**config.mk**
```make
export PLATFORM = ihp-sg13g2
export DESIGN_NAME = alu_bin_to_bcd
export DESIGN_NICKNAME = d
export VERILOG_FILES = /design/src/rtl/alu_bin_to_bcd_pkg.sv /design/src/rtl/alu_bin_to_bcd_add3.sv /design/src/rtl/alu_bin_to_bcd.sv
export SDC_FILE = /design/constraint.sdc
export NUM_CORES = 1
export LEC_CHECK = 0
export BUFFER_PORTS_ARGS = -buffer_cell sg13g2_buf_4
export CAP_MARGIN = 40
export CORE_MARGIN = 20
export CORE_UTILIZATION = 60
export DETAILED_ROUTE_END_ITERATION = 16
export PLACE_DENSITY = 0.84
export SYNTH_ARGS = -nofsm -noshare
export SYNTH_HDL_FRONTEND = slang
export SYNTH_SLANG_ARGS = --single-unit
export TNS_END_PERCENT = 50
```
**constraint.sdc**
```tcl
create_clock -name clk50MHz -period 1.7 [get_ports clk50MHz]
set_clock_uncertainty 0.15 [all_clocks]
set_input_delay 0.17 -clock clk50MHz [delete_from_list [all_inputs] [get_ports clk50MHz]]
set_output_delay 0.17 -clock clk50MHz [all_outputs]
set_load 0.005 [all_outputs]
```
**src/rtl/alu_bin_to_bcd_pkg.sv**
```systemverilog
// Shared types and helpers for the binary-to-BCD converter.
// FSM encoding, nibble width, counter sizing and the digit-capacity check.
package alu_bin_to_bcd_pkg;

  typedef enum logic [1:0] {
    ST_IDLE   = 2'd0,
    ST_CONV   = 2'd1,
    ST_FINISH = 2'd2
  } state_t;

  localparam int NIBBLE_W = 4;

  function automatic int cnt_width(input int width);
    return $clog2(width + 1);
  endfunction

  // True when DIGITS decimal digits can hold the largest WIDTH-bit magnitude.
  function automatic bit digits_fit(input int width, input int digits);
    longint unsigned p;
    longint unsigned maxv;
    p = 1;
    for (int i = 0; i < digits; i++) p = p * 10;
    maxv = (64'd1 << width) - 64'd1;
    return p > maxv;
  endfunction

endpackage

```
**src/rtl/alu_bin_to_bcd_add3.sv**
```systemverilog
// Double-dabble digit correction: adds 3 to a BCD nibble that is 5 or more.
// Purely combinational, zero latency, no flow control.
module bcd_add3_digit
  import alu_bin_to_bcd_pkg::*;
(
  input  logic [NIBBLE_W-1:0] digit_i,
  output logic [NIBBLE_W-1:0] digit_o
);

  assign digit_o = (digit_i >= NIBBLE_W'(5)) ? digit_i + NIBBLE_W'(3) : digit_i;

endmodule

```
**src/rtl/alu_bin_to_bcd.sv**
```systemverilog
// Iterative shift-add-3 binary to BCD converter with sign and leading-zero blanking.
// Result and done pulse WIDTH+1 edges after the start edge; start is ignored while busy.
module alu_bin_to_bcd
  import alu_bin_to_bcd_pkg::*;
#(
  parameter int WIDTH  = 8,
  parameter int DIGITS = 4
) (
  input  logic                         clk50MHz,
  input  logic                         rst,
  input  logic                         start,
  input  logic                         signed_en,
  input  logic [WIDTH-1:0]             bin_in,
  output logic                         busy,
  output logic                         done,
  output logic                         neg,
  output logic [NIBBLE_W*DIGITS-1:0]   bcd_out,
  output logic [DIGITS-1:0]            blank
);

  localparam int                BW        = NIBBLE_W * DIGITS;
  localparam int                CW        = cnt_width(WIDTH);
  localparam logic [CW-1:0]     CNT_LOAD  = CW'(WIDTH);
  localparam logic [DIGITS-1:0] BLANK_RST = ~DIGITS'(1);

  if (!digits_fit(WIDTH, DIGITS)) begin : g_bad_params
    $error("alu_bin_to_bcd: DIGITS too small to hold 2^WIDTH-1");
  end

  state_t                state_q;
  logic [CW-1:0]         cnt_q;
  logic [BW+WIDTH-1:0]   sh_q;
  logic                  sign_q;
  logic                  busy_q;
  logic                  done_q;
  logic                  neg_q;
  logic [BW-1:0]         bcd_q;
  logic [DIGITS-1:0]     blank_q;

  logic [WIDTH-1:0]      mag_d;
  logic [BW-1:0]         adj_bcd;
  logic [BW+WIDTH-1:0]   sh_d;
  logic [DIGITS-1:0]     blank_d;
  logic                  upper_zero;

  // Most negative input negates to itself, which is the correct unsigned magnitude.
  assign mag_d = (signed_en && bin_in[WIDTH-1]) ? (WIDTH'(0) - bin_in) : bin_in;

  for (genvar g = 0; g < DIGITS; g++) begin : g_digit
    bcd_add3_digit u_add3 (
      .digit_i (sh_q[WIDTH+NIBBLE_W*g +: NIBBLE_W]),
      .digit_o (adj_bcd[NIBBLE_W*g +: NIBBLE_W])
    );
  end

  assign sh_d = {adj_bcd[BW-2:0], sh_q[WIDTH-1:0], 1'b0};

  always_comb begin
    blank_d    = '0;
    upper_zero = 1'b1;
    for (int k = DIGITS - 1; k >= 1; k--) begin
      upper_zero = upper_zero & (sh_q[WIDTH+NIBBLE_W*k +: NIBBLE_W] == '0);
      blank_d[k] = upper_zero;
    end
  end

  always_ff @(posedge clk50MHz) begin
    if (!rst) begin
      state_q <= ST_IDLE;
      cnt_q   <= '0;
      sh_q    <= '0;
      sign_q  <= 1'b0;
      busy_q  <= 1'b0;
      done_q  <= 1'b0;
      neg_q   <= 1'b0;
      bcd_q   <= '0;
      blank_q <= BLANK_RST;
    end else begin
      done_q <= 1'b0;
      case (state_q)
        ST_IDLE: begin
          if (start) begin
            sh_q    <= {BW'(0), mag_d};
            cnt_q   <= CNT_LOAD;
            sign_q  <= signed_en & bin_in[WIDTH-1];
            busy_q  <= 1'b1;
            state_q <= ST_CONV;
          end
        end
        ST_CONV: begin
          sh_q  <= sh_d;
          cnt_q <= cnt_q - CW'(1);
          if (cnt_q == CW'(1)) state_q <= ST_FINISH;
        end
        ST_FINISH: begin
          bcd_q   <= sh_q[WIDTH +: BW];
          blank_q <= blank_d;
          neg_q   <= sign_q;
          done_q  <= 1'b1;
          busy_q  <= 1'b0;
          state_q <= ST_IDLE;
        end
        default: state_q <= ST_IDLE;
      endcase
    end
  end

  assign busy    = busy_q;
  assign done    = done_q;
  assign neg     = neg_q;
  assign bcd_out = bcd_q;
  assign blank   = blank_q;

endmodule

```
---- After elaboration in Yosys (flattened, before gate mapping) ----
Cells that the tools add are included.
word-level totals
  word-level logic and storage cells ...... 53
  bits in registers ....................... 53
  output and inout bits ................... 23
cells by class
  equal/unequal tests ..................... 5
  bitwise gates (word level) .............. 3
  $add $sub $neg .......................... 6
  reductions and logical operators ........ 11
  multiplexer cells ....................... 15
  $lt $le $gt $ge ......................... 4
operator list
  cell                 count
  $pmux 24 s2          1
  $mux 24              1
  $ge 4x3->1 const B   4
  $mux 4               4
  $add 4x2->4 const B  3
  $logic_not 4->1      3
  $mux 8               1
  $pmux 4 s2           1
  $reduce_and 2->1     4
  $sub 1x8->8 const A  1
  $eq 4x1->1 const B   1
  $mux 2               2
  $ne 2x2->1 const B   2
  $pmux 2 s2           1
  $reduce_bool 2->1    2
  $sub 4x1->4 const B  1
  $add 3x2->3 const B  1
  $and 1x1->1          3
  $mux 3               1
  $eq 2x1->1 const B   1
  $eq 2x2->1 const B   1
  $logic_not 2->1      1
  $mux 1               2
  $pmux 1 s2           1
  $logic_and 1x1->1    1

---- Depth between registers and ports, before layout ----
Gate-level depths: netlist (run 1).
  depth in word-level cells ............... 4
  mapped depth ............................ 6
  gate-level depth less buffers ........... 4

---- Cells and area by module ----
From an unflattened synthesis (run 1), not the netlist that was laid out.
unflattened totals
  cell total of the unflattened synthesis .. 329
  area, all modules ....................... 5120.0 sq um
modules (own cells, without submodules)
  module          area an instance (sq um)  times used  cells an instance  sequential area each (sq um)
  alu_bin_to_bcd  4546.8                    1           277                2596.4
  bcd_add3_digit  143.3                     4           13                 0.0

---- Least setup slack after synthesis (run 1) ----
OpenSTA, ideal clock, no wires.
  kind .................................... register to register
  start ................................... register state_q[0]
  end ..................................... register sh_q[18]
  path buffers ............................ 2
  library setup time ...................... 0.128 ns
  clock period less this slack ............ 1.037 ns
  arrival ................................. 0.759 ns
  cell stages (with the launch flop) ...... 7
  path slack .............................. 0.663 ns
  path through ............................ dfrbpq_1 -> buf_8 -> or2_1 -> a21oi_2 -> buf_8 -> nand2_1 -> o21ai_1
between the ends
  word-level cells in the longest chain between the ends .. 3
  elaborated cells on any way between the ends .. 6
ends and longest elaborated chain
  what                                                                     RTL line              RTL
  start, declared                                                          alu_bin_to_bcd.sv:30  state_t state_q;
  start signal, assigned                                                   alu_bin_to_bcd.sv:69  state_q <= ST_IDLE;
  start signal, assigned                                                   alu_bin_to_bcd.sv:87  state_q <= ST_CONV;
  start signal, assigned                                                   alu_bin_to_bcd.sv:93  if (cnt_q == CW'(1)) state_q <= ST_FINISH;
  $eq 2x1->1 / $logic_not 2->1 (equally long branches)                     alu_bin_to_bcd.sv:80  case (state_q)
  $reduce_bool 2->1 (no source line) / $ne 2x2->1 (equally long branches)  n/a
  $reduce_and 2->1 (no source line)                                        n/a
  end signal, assigned                                                     alu_bin_to_bcd.sv:83  sh_q <= {BW'(0), mag_d};
  end, declared                                                            alu_bin_to_bcd.sv:32  logic [BW+WIDTH-1:0] sh_q;
Parallel ways exist; a longest one is shown, timed or not.
A chain may end at the register's enable or synchronous reset.

==> flow_summary_export.csv, run 1 <==
group,metric,value,unit
yosys,yosysWarnings,1,
yosys,synth-seq-cells,53,
placement,io_buffer_count,33,
power,p_clk_share,19.7,%
global_route,grt_max_degree,9,
cts,cts_buffers,9,
job,drv_cap,0,
cts,cts-resized-gates,0,
yosys,syn_inst,305,
worst_hold_path,hold_class,"input pin to flip-flop",
yosys,synth-compound-area-share,17.24,%
sta,finalHoldViolCount,0,
yosys,ys_seq_area_share,53.18,%
worst_setup_path,cpPeakStageDelay,350,ps
worst_setup_path,crit_required,1670,ps
worst_hold_path,worstHoldEndpoint,"sh_q[3]",
floorplanning,rows,23,
floorplanning,dieArea,16950,µm²
sta,rsz0062_at_grt,"no",
yosys,synth_comb_area_leader,"simple AND/OR/NAND/NOR gates",
worst_setup_path,critical_path_class,"input pin to flip-flop",
cts,clock_latency,230,ps
global_route,grt_pass1_vias,2356,
finish,design_area,5899,µm²
sta,setup_violations,0,
yosys,synthSimpleGateAreaFrac,23.04,%
sta,min_period,1313,ps
finish,syn_to_final_growth,20.81,%
floorplanning,die_y,130.2,µm
worst_hold_path,hp-start,"bin_in[3]",
yosys,synth_area,4883,µm²
yosys,muxShareOfSynthArea,0,%
global_route,grt_use_total,7.010,%
sta,slew_headroom,88.12,%
power,ir_worst_vdd,2765,µV
worst_setup_path,worstPathArrival,1280,ps
worst_setup_path,cp_cell_sequence,"dlygate4sd3_1 -> buf_4 -> nand3b_1 -> buf_1 -> a21oi_1 -> a21o_1",
cts,root_buffer,"buf_4",
power,p_int,1966,µW
drt,detail-route-antenna-nets,0,
yosys,synth_xor_area_share,2.081,%
yosys,synth_most_common_cell,"dfrbpq_1",
placement,placed_cell_area,5719,µm²
worst_setup_path,reg2reg_slack,450,ps
drt,post_drt_wl_per_cell,20.42,µm
drt,first_iter_violations,203,
finish,drive_gt1_share,11.00,%
yosys,synth_common_cells,"53 x dfrbpq_1, 47 x nand2_1, 41 x a21oi_1",
worst_setup_path,reg2regPathDepth,6,
sta,period_share,77.22,%
power,pwr-share-comb,6.2,%
drt,routed-via-count,2295,
worst_setup_path,worstSetupEndpointType,"flip-flop",
finish,n_antenna_cell,0,
power,net-switching-power,359.6,µW
yosys,post_synth_num_cell_types,31,
yosys,synth_top_area_share,53.18,%
worst_setup_path,path_buf_inv,3,
power,leakage,0.1471,µW
floorplanning,n_tap_cell,0,
placement,globalplace.congestion,0.5001,
drt,dr.pass1.iters,4,
worst_setup_path,critical_path.max_fanout,7,
cts,cts_tree,"built",
global_route,antenna_found_initial,0,
yosys,avgSynthCellArea,16.01,µm²
worst_setup_path,r2r-end,"sh_q[6]",
worst_setup_path,startpoint_type,"input pin",
sta,fin_tns_setup,0,ps
floorplanning,coreArea,7804,µm²
cts,cts_max_path_buffers,2,
cts,cts.clk_slew.worst_paths,50,ps
sta,drv_slew,0,
global_route,grt_pass1_wl,13760,µm
cts,clock-sinks,53,
floorplanning,io_pins,35,
power,p_sw_share,15.46,%
worst_hold_path,hold_depth,3,
sta,worstMarginPinSlew,298.0,ps
floorplanning,start_util,62.57,%
drt,wl,8353,µm
status,status,"finished, final reports clean",
sta,max_freq,761.8,MHz
worst_setup_path,r2r_start,"state_q[0]",
global_route,grt_overflow,0,
sta,drv_fanout,0,
drt,viasPerCell,5.611,
finish,fin_nets,420,
power,sequentialPowerShare,74.1,%
cts,htreeDepth,3,
worst_setup_path,path_delay_family,"buffers and inverters",
placement,hpwl,6424,µm
floorplanning,die_w,130.2,µm
power,power_density,394.2,nW/µm²
yosys,ys_top_cells_by_area,"dfrbpq_1 53%, a21oi_1 7.6%, nand2_1 7.0%, o21ai_1 6.1%, nand2b_1 3.9%",
drt,drc,0,
worst_setup_path,slowest_stage,"dlygate4sd3_1",
yosys,yosys.area.top_type,"dfrbpq_1",
yosys,synth_ff_type,"dfrbpq_1",
==> logic make-up (layout without fill, tap and decap cells) <==
| family | after synthesis | in the layout |
|---|---|---|
| AOI/OAI and AO/OA | 88 | 88 |
| xor gates and xnor gates | 7 | 7 |
| buffers and inverters | 22 | 74 |
| DFF | 53 | 53 |
| other | 2 | 54 |
| and+or+nand+nor | 133 | 133 |
==> worst min-delay path, stage by stage <==
cell     delay (ps)
buf_4            60
xor2_1           80
o21ai_1          60
==> timing repair <==
action,CTS,global route
hold buffers,2,0
setup buffers,0,0
hold endpoints to repair,5,0
==> flip-flops by register name (all words and copies together) (netlist names), 2 cells and up <==
| name | flops |
|---|---|
| sh_q | 24 |
| bcd_out | 16 |
| blank | 3 |
| cnt_q | 4 |
| state_q | 2 |
==> worst max-delay path by stage <==
stage          startpoint          to  slack [ps]  depth (start not counted)
6_report              rst    sh_q[10]         390                          6
5_1_grt               rst    sh_q[10]         300                          6
3_5_place_dp   state_q[1]  bcd_out[4]         470                          5
4_1_cts               rst    sh_q[10]         380                          6
3_3_place_gp          rst    sh_q[11]         530                          6
2_1_floorplan  state_q[0]    sh_q[18]         660                          6
==> routing by layer <==
metal / GRT usage (%) / vias up / routed length (µm)
Metal5: 0 / - / 0
Metal4: 0.1653 / 0 / 253
Metal3: 10.40 / 42 / 3549
Metal2: 18.57 / 1015 / 4551
Metal1: - / 1238 / -
==> per-stage QoR <==
step | setup WS [ps] | power (µW) | std cells | hold slack [ps] | utilization, %
floorplan | 662.8 | 1841 | 357 | 117.2 | -
global placement | 525.1 | 1882 | 395 | 137.7 | 73.29
detailed placement | 466.3 | 1884 | 395 | 145.7 | 73.29
CTS | 382.0 | 2337 | 409 | 29.58 | 75.59
global route | 297.7 | 2397 | 409 | 30.14 | 75.59
finish | 387.3 | 2325 | 409 | 32.84 | 75.59
==> cells in the final DEF (no fill, tap or decap), drive strengths merged <==
cell	synthesis	routed
a21o	6	6
a21oi	42	42
a221oi	1	1
a22oi	6	6
and2	4	4
and3	1	1
and4	1	1
buf	15	62
dfrbpq	53	53
dlygate4sd3	0	2
inv	7	10
nand2	47	47
nand2b	21	21
nand3	12	12
nand3b	2	2
nand4	2	2
nor2	21	21
nor2b	4	4
nor3	4	4
nor4	3	3
o21ai	33	33
or2	9	9
or3	1	1
or4	1	1
tiehi	1	53
tielo	1	1
xnor2	3	3
xor2	4	4
==> power by group through the flow <==
stage	registers [µW]	clock network [µW]	logic (µW)
detailed placement	1750	0	137
CTS	1720	473	141
finish	1720	457	144
global placement	1750	0	136
global route	1720	515	160
floorplan	1740	0	100
==> final cells by class <==
type                       count  area, µm²
clock buffer                   9      130.6
fill                         369       1905
multi-input combinational    228       2068
clock inverter                 3      16.33
inverter                       7      38.10
timing repair buffer          55      656.8
tie                           54      391.9
sequential                    53       2596
No activity file was read; power rests on OpenSTA's default activity.
==> run 2: changes to the inputs <==
- CORE_UTILIZATION: 60 -> 58
- PLACE_DENSITY: 0.84 -> 0.82
- clock period: 1.7 -> 1.25 ns (I/O delays scaled with it)
==> run 2 against run 1 <==
  * The flow now finishes with violations (setup timing)
  * Die area grew 2.4%
  * Via count shrank 1.4%
  * Clock power grew 37%
  * First-iteration DRC count shrank 44%
  * Final area grew 2.6%
  * Non-clock buffer count grew 14
  * Wire length shrank 2.2%
  * Power grew 37%
  * Register-to-register slack lost 340 ps
  * Worst hold slack lost 16 ps
  * Sequential share of layout area shrank 1.1 points
  * Critical endpoint is now sh_q[6]
==> flow_summary_export.csv, run 2 (same netlist as run 1, synthesis figures left out) <==
group,metric,value,unit
status,status,"finished with violations",
status,violations,"setup timing",
finish,fin_nets,434,
drt,routed-via-count,2262,
cts,cts_max_path_buffers,2,
floorplanning,n_tap_cell,0,
cts,clock_latency,240,ps
worst_setup_path,r2r_start,"state_q[0]",
floorplanning,coreArea,7929,µm²
drt,wl,8173,µm
global_route,grt_overflow,0,
sta,slew_headroom,89.62,%
drt,first_iter_violations,114,
global_route,grt_pass1_wl,13410,µm
worst_hold_path,hold_depth,4,
finish,n_antenna_cell,0,
power,p_total,3176,µW
finish,syn_to_final_growth,23.89,%
worst_setup_path,startpoint_type,"input pin",
worst_setup_path,path_buf_inv,2,
worst_setup_path,cp_cell_sequence,"dlygate4sd3_1 -> buf_4 -> or4_1 -> o21ai_1 -> xnor2_1 -> a21o_1",
drt,viasPerCell,5.348,
global_route,grt_pass1_vias,2305,
worst_setup_path,path_delay_family,"buffers and inverters",
power,ir_worst_vdd,7510,µV
worst_setup_path,critical_path_class,"input pin to flip-flop",
drt,drt-metal2-wl,4533,µm
floorplanning,die_w,131.8,µm
floorplanning,start_util,61.58,%
worst_setup_path,reg2reg_slack,110,ps
floorplanning,dieArea,17360,µm²
power,power_density,525.0,nW/µm²
drt,dr.pass1.iters,4,
cts,cts.clk_slew.worst_paths,50,ps
job,drv_cap,0,
floorplanning,io_pins,35,
worst_hold_path,hp-start,"bin_in[1]",
worst_setup_path,reg2regPathDepth,6,
global_route,grt_max_degree,9,
sta,fin_tns_setup,-1.695,ps
sta,min_period,1252,ps
worst_setup_path,critical_path.max_fanout,5,
placement,hpwl,6340,µm
finish,utilization,76.29,%
finish,final_cell_mix,"53 x dfrbpq_1, 53 x tiehi, 47 x nand2_1",
sta,drv_slew,0,
sta,whs,16.80,ps
worst_setup_path,slowest_stage,"dlygate4sd3_1",
worst_hold_path,hold_class,"input pin to flip-flop",
sta,setup_violations,1,
finish,drive_gt1_share,12.53,%
sta,period_share,100.1,%
cts,clock-sinks,53,
drt,route.metal4.wl,184,µm
sta,max_freq,798.9,MHz
placement,globalplace.congestion,0.4823,
cts,cts_buffers,9,
drt,wl_metal3,3446,µm
sta,layout_setup_ws,-1.695,ps
cts,cts_setup_buffers,0,
worst_setup_path,r2r-end,"sh_q[3]",
worst_setup_path,worstPathArrival,1220,ps
global_route,grt_use_total,6.750,%
global_route,antenna_found_initial,0,
finish,largest_register_ffs,24,
power,leakage,0.1491,µW
sta,finalHoldViolCount,0,
drt,post_drt_wl_per_cell,19.32,µm
drt,drc,0,
worst_setup_path,cpPeakStageDelay,360,ps
finish,largest-register,"sh_q",
floorplanning,die_y,131.8,µm
floorplanning,rows,23,
cts,htreeDepth,3,
finish,fill_cells,356,
placement,io_buffer_count,33,
sta,rsz0062_at_grt,"yes",
sta,worstMarginPinSlew,260.4,ps
drt,detail-route-antenna-nets,0,
cts,cts_tree,"built",
sta,drv_fanout,0,
worst_setup_path,worstSetupEndpointType,"flip-flop",
worst_hold_path,worstHoldEndpoint,"sh_q[1]",
worst_setup_path,crit_required,1220,ps
cts,root_buffer,"buf_4",
## run 2: where the power goes
group          switching [µW]  internal, µW  total, µW
registers                20.2          2320       2340
logic                     120          88.4        208
clock network             352           273        625
total                     492          2680       3180
## run 2: worst max-delay path by stage
stage / startpoint / to / slack, ps / cells past startpoint
floorplan: state_q[0] / sh_q[18] / 210 / 6
global placement: state_q[1] / bcd_out[10] / 140 / 5
detailed placement: state_q[1] / bcd_out[3] / 90 / 5
CTS: bin_in[0] / sh_q[6] / 20 / 6
global route: bin_in[0] / sh_q[5] / -6 / 6
finish: bin_in[0] / sh_q[6] / -2 / 6
## run 2: layout make-up
| class | count | area, µm² | share of cell area, % |
|---|---|---|---|
| clock buffers | 9 | 130.6 | 2.160 |
| clock inverters | 3 | 16.33 | 0.2699 |
| inverters | 7 | 38.10 | 0.6299 |
| multi-input cells | 228 | 2072 | 34.25 |
| flip-flops and latches | 53 | 2596 | 42.92 |
| tie cells | 54 | 391.9 | 6.479 |
| repair buffers | 69 | 803.8 | 13.29 |
## run 2: what timing repair did
item,in CTS,in global routing
gates resized for setup,0,3
endpoints found under the hold margin,5,0
hold buffers,5,0
setup endpoints to repair,0,9
## run 2: layer usage
| metal | vias to the layer above | global-route usage, % | share of wire [%] |
|---|---|---|---|
| Metal1 | 1260 | - | - |
| Metal3 | 38 | 10.41 | 42 |
| Metal5 | - | 0 | 0.11 |
| Metal2 | 960 | 17.47 | 55 |
| Metal4 | 4 | 0 | 2.3 |
## run 2: worst min-delay path: cells and delay by family
| kind | cells | cell delay [ps] |
|---|---|---|
| compound gates | 1 | 60 |
| xor+xnor | 1 | 60 |
| buf+inv | 1 | 60 |
| simple gates | 1 | 60 |
## run 2: metrics by stage
stage | cells | cell area (µm²) | setup WS, ps
finish | 423 | 6049 | -1.695
global route | 423 | 6049 | -6.152
CTS | 423 | 6042 | 20.19
detailed placement | 406 | 5813 | 93.60
global placement | 406 | 5813 | 141.2
floorplan | 357 | 5260 | 212.8
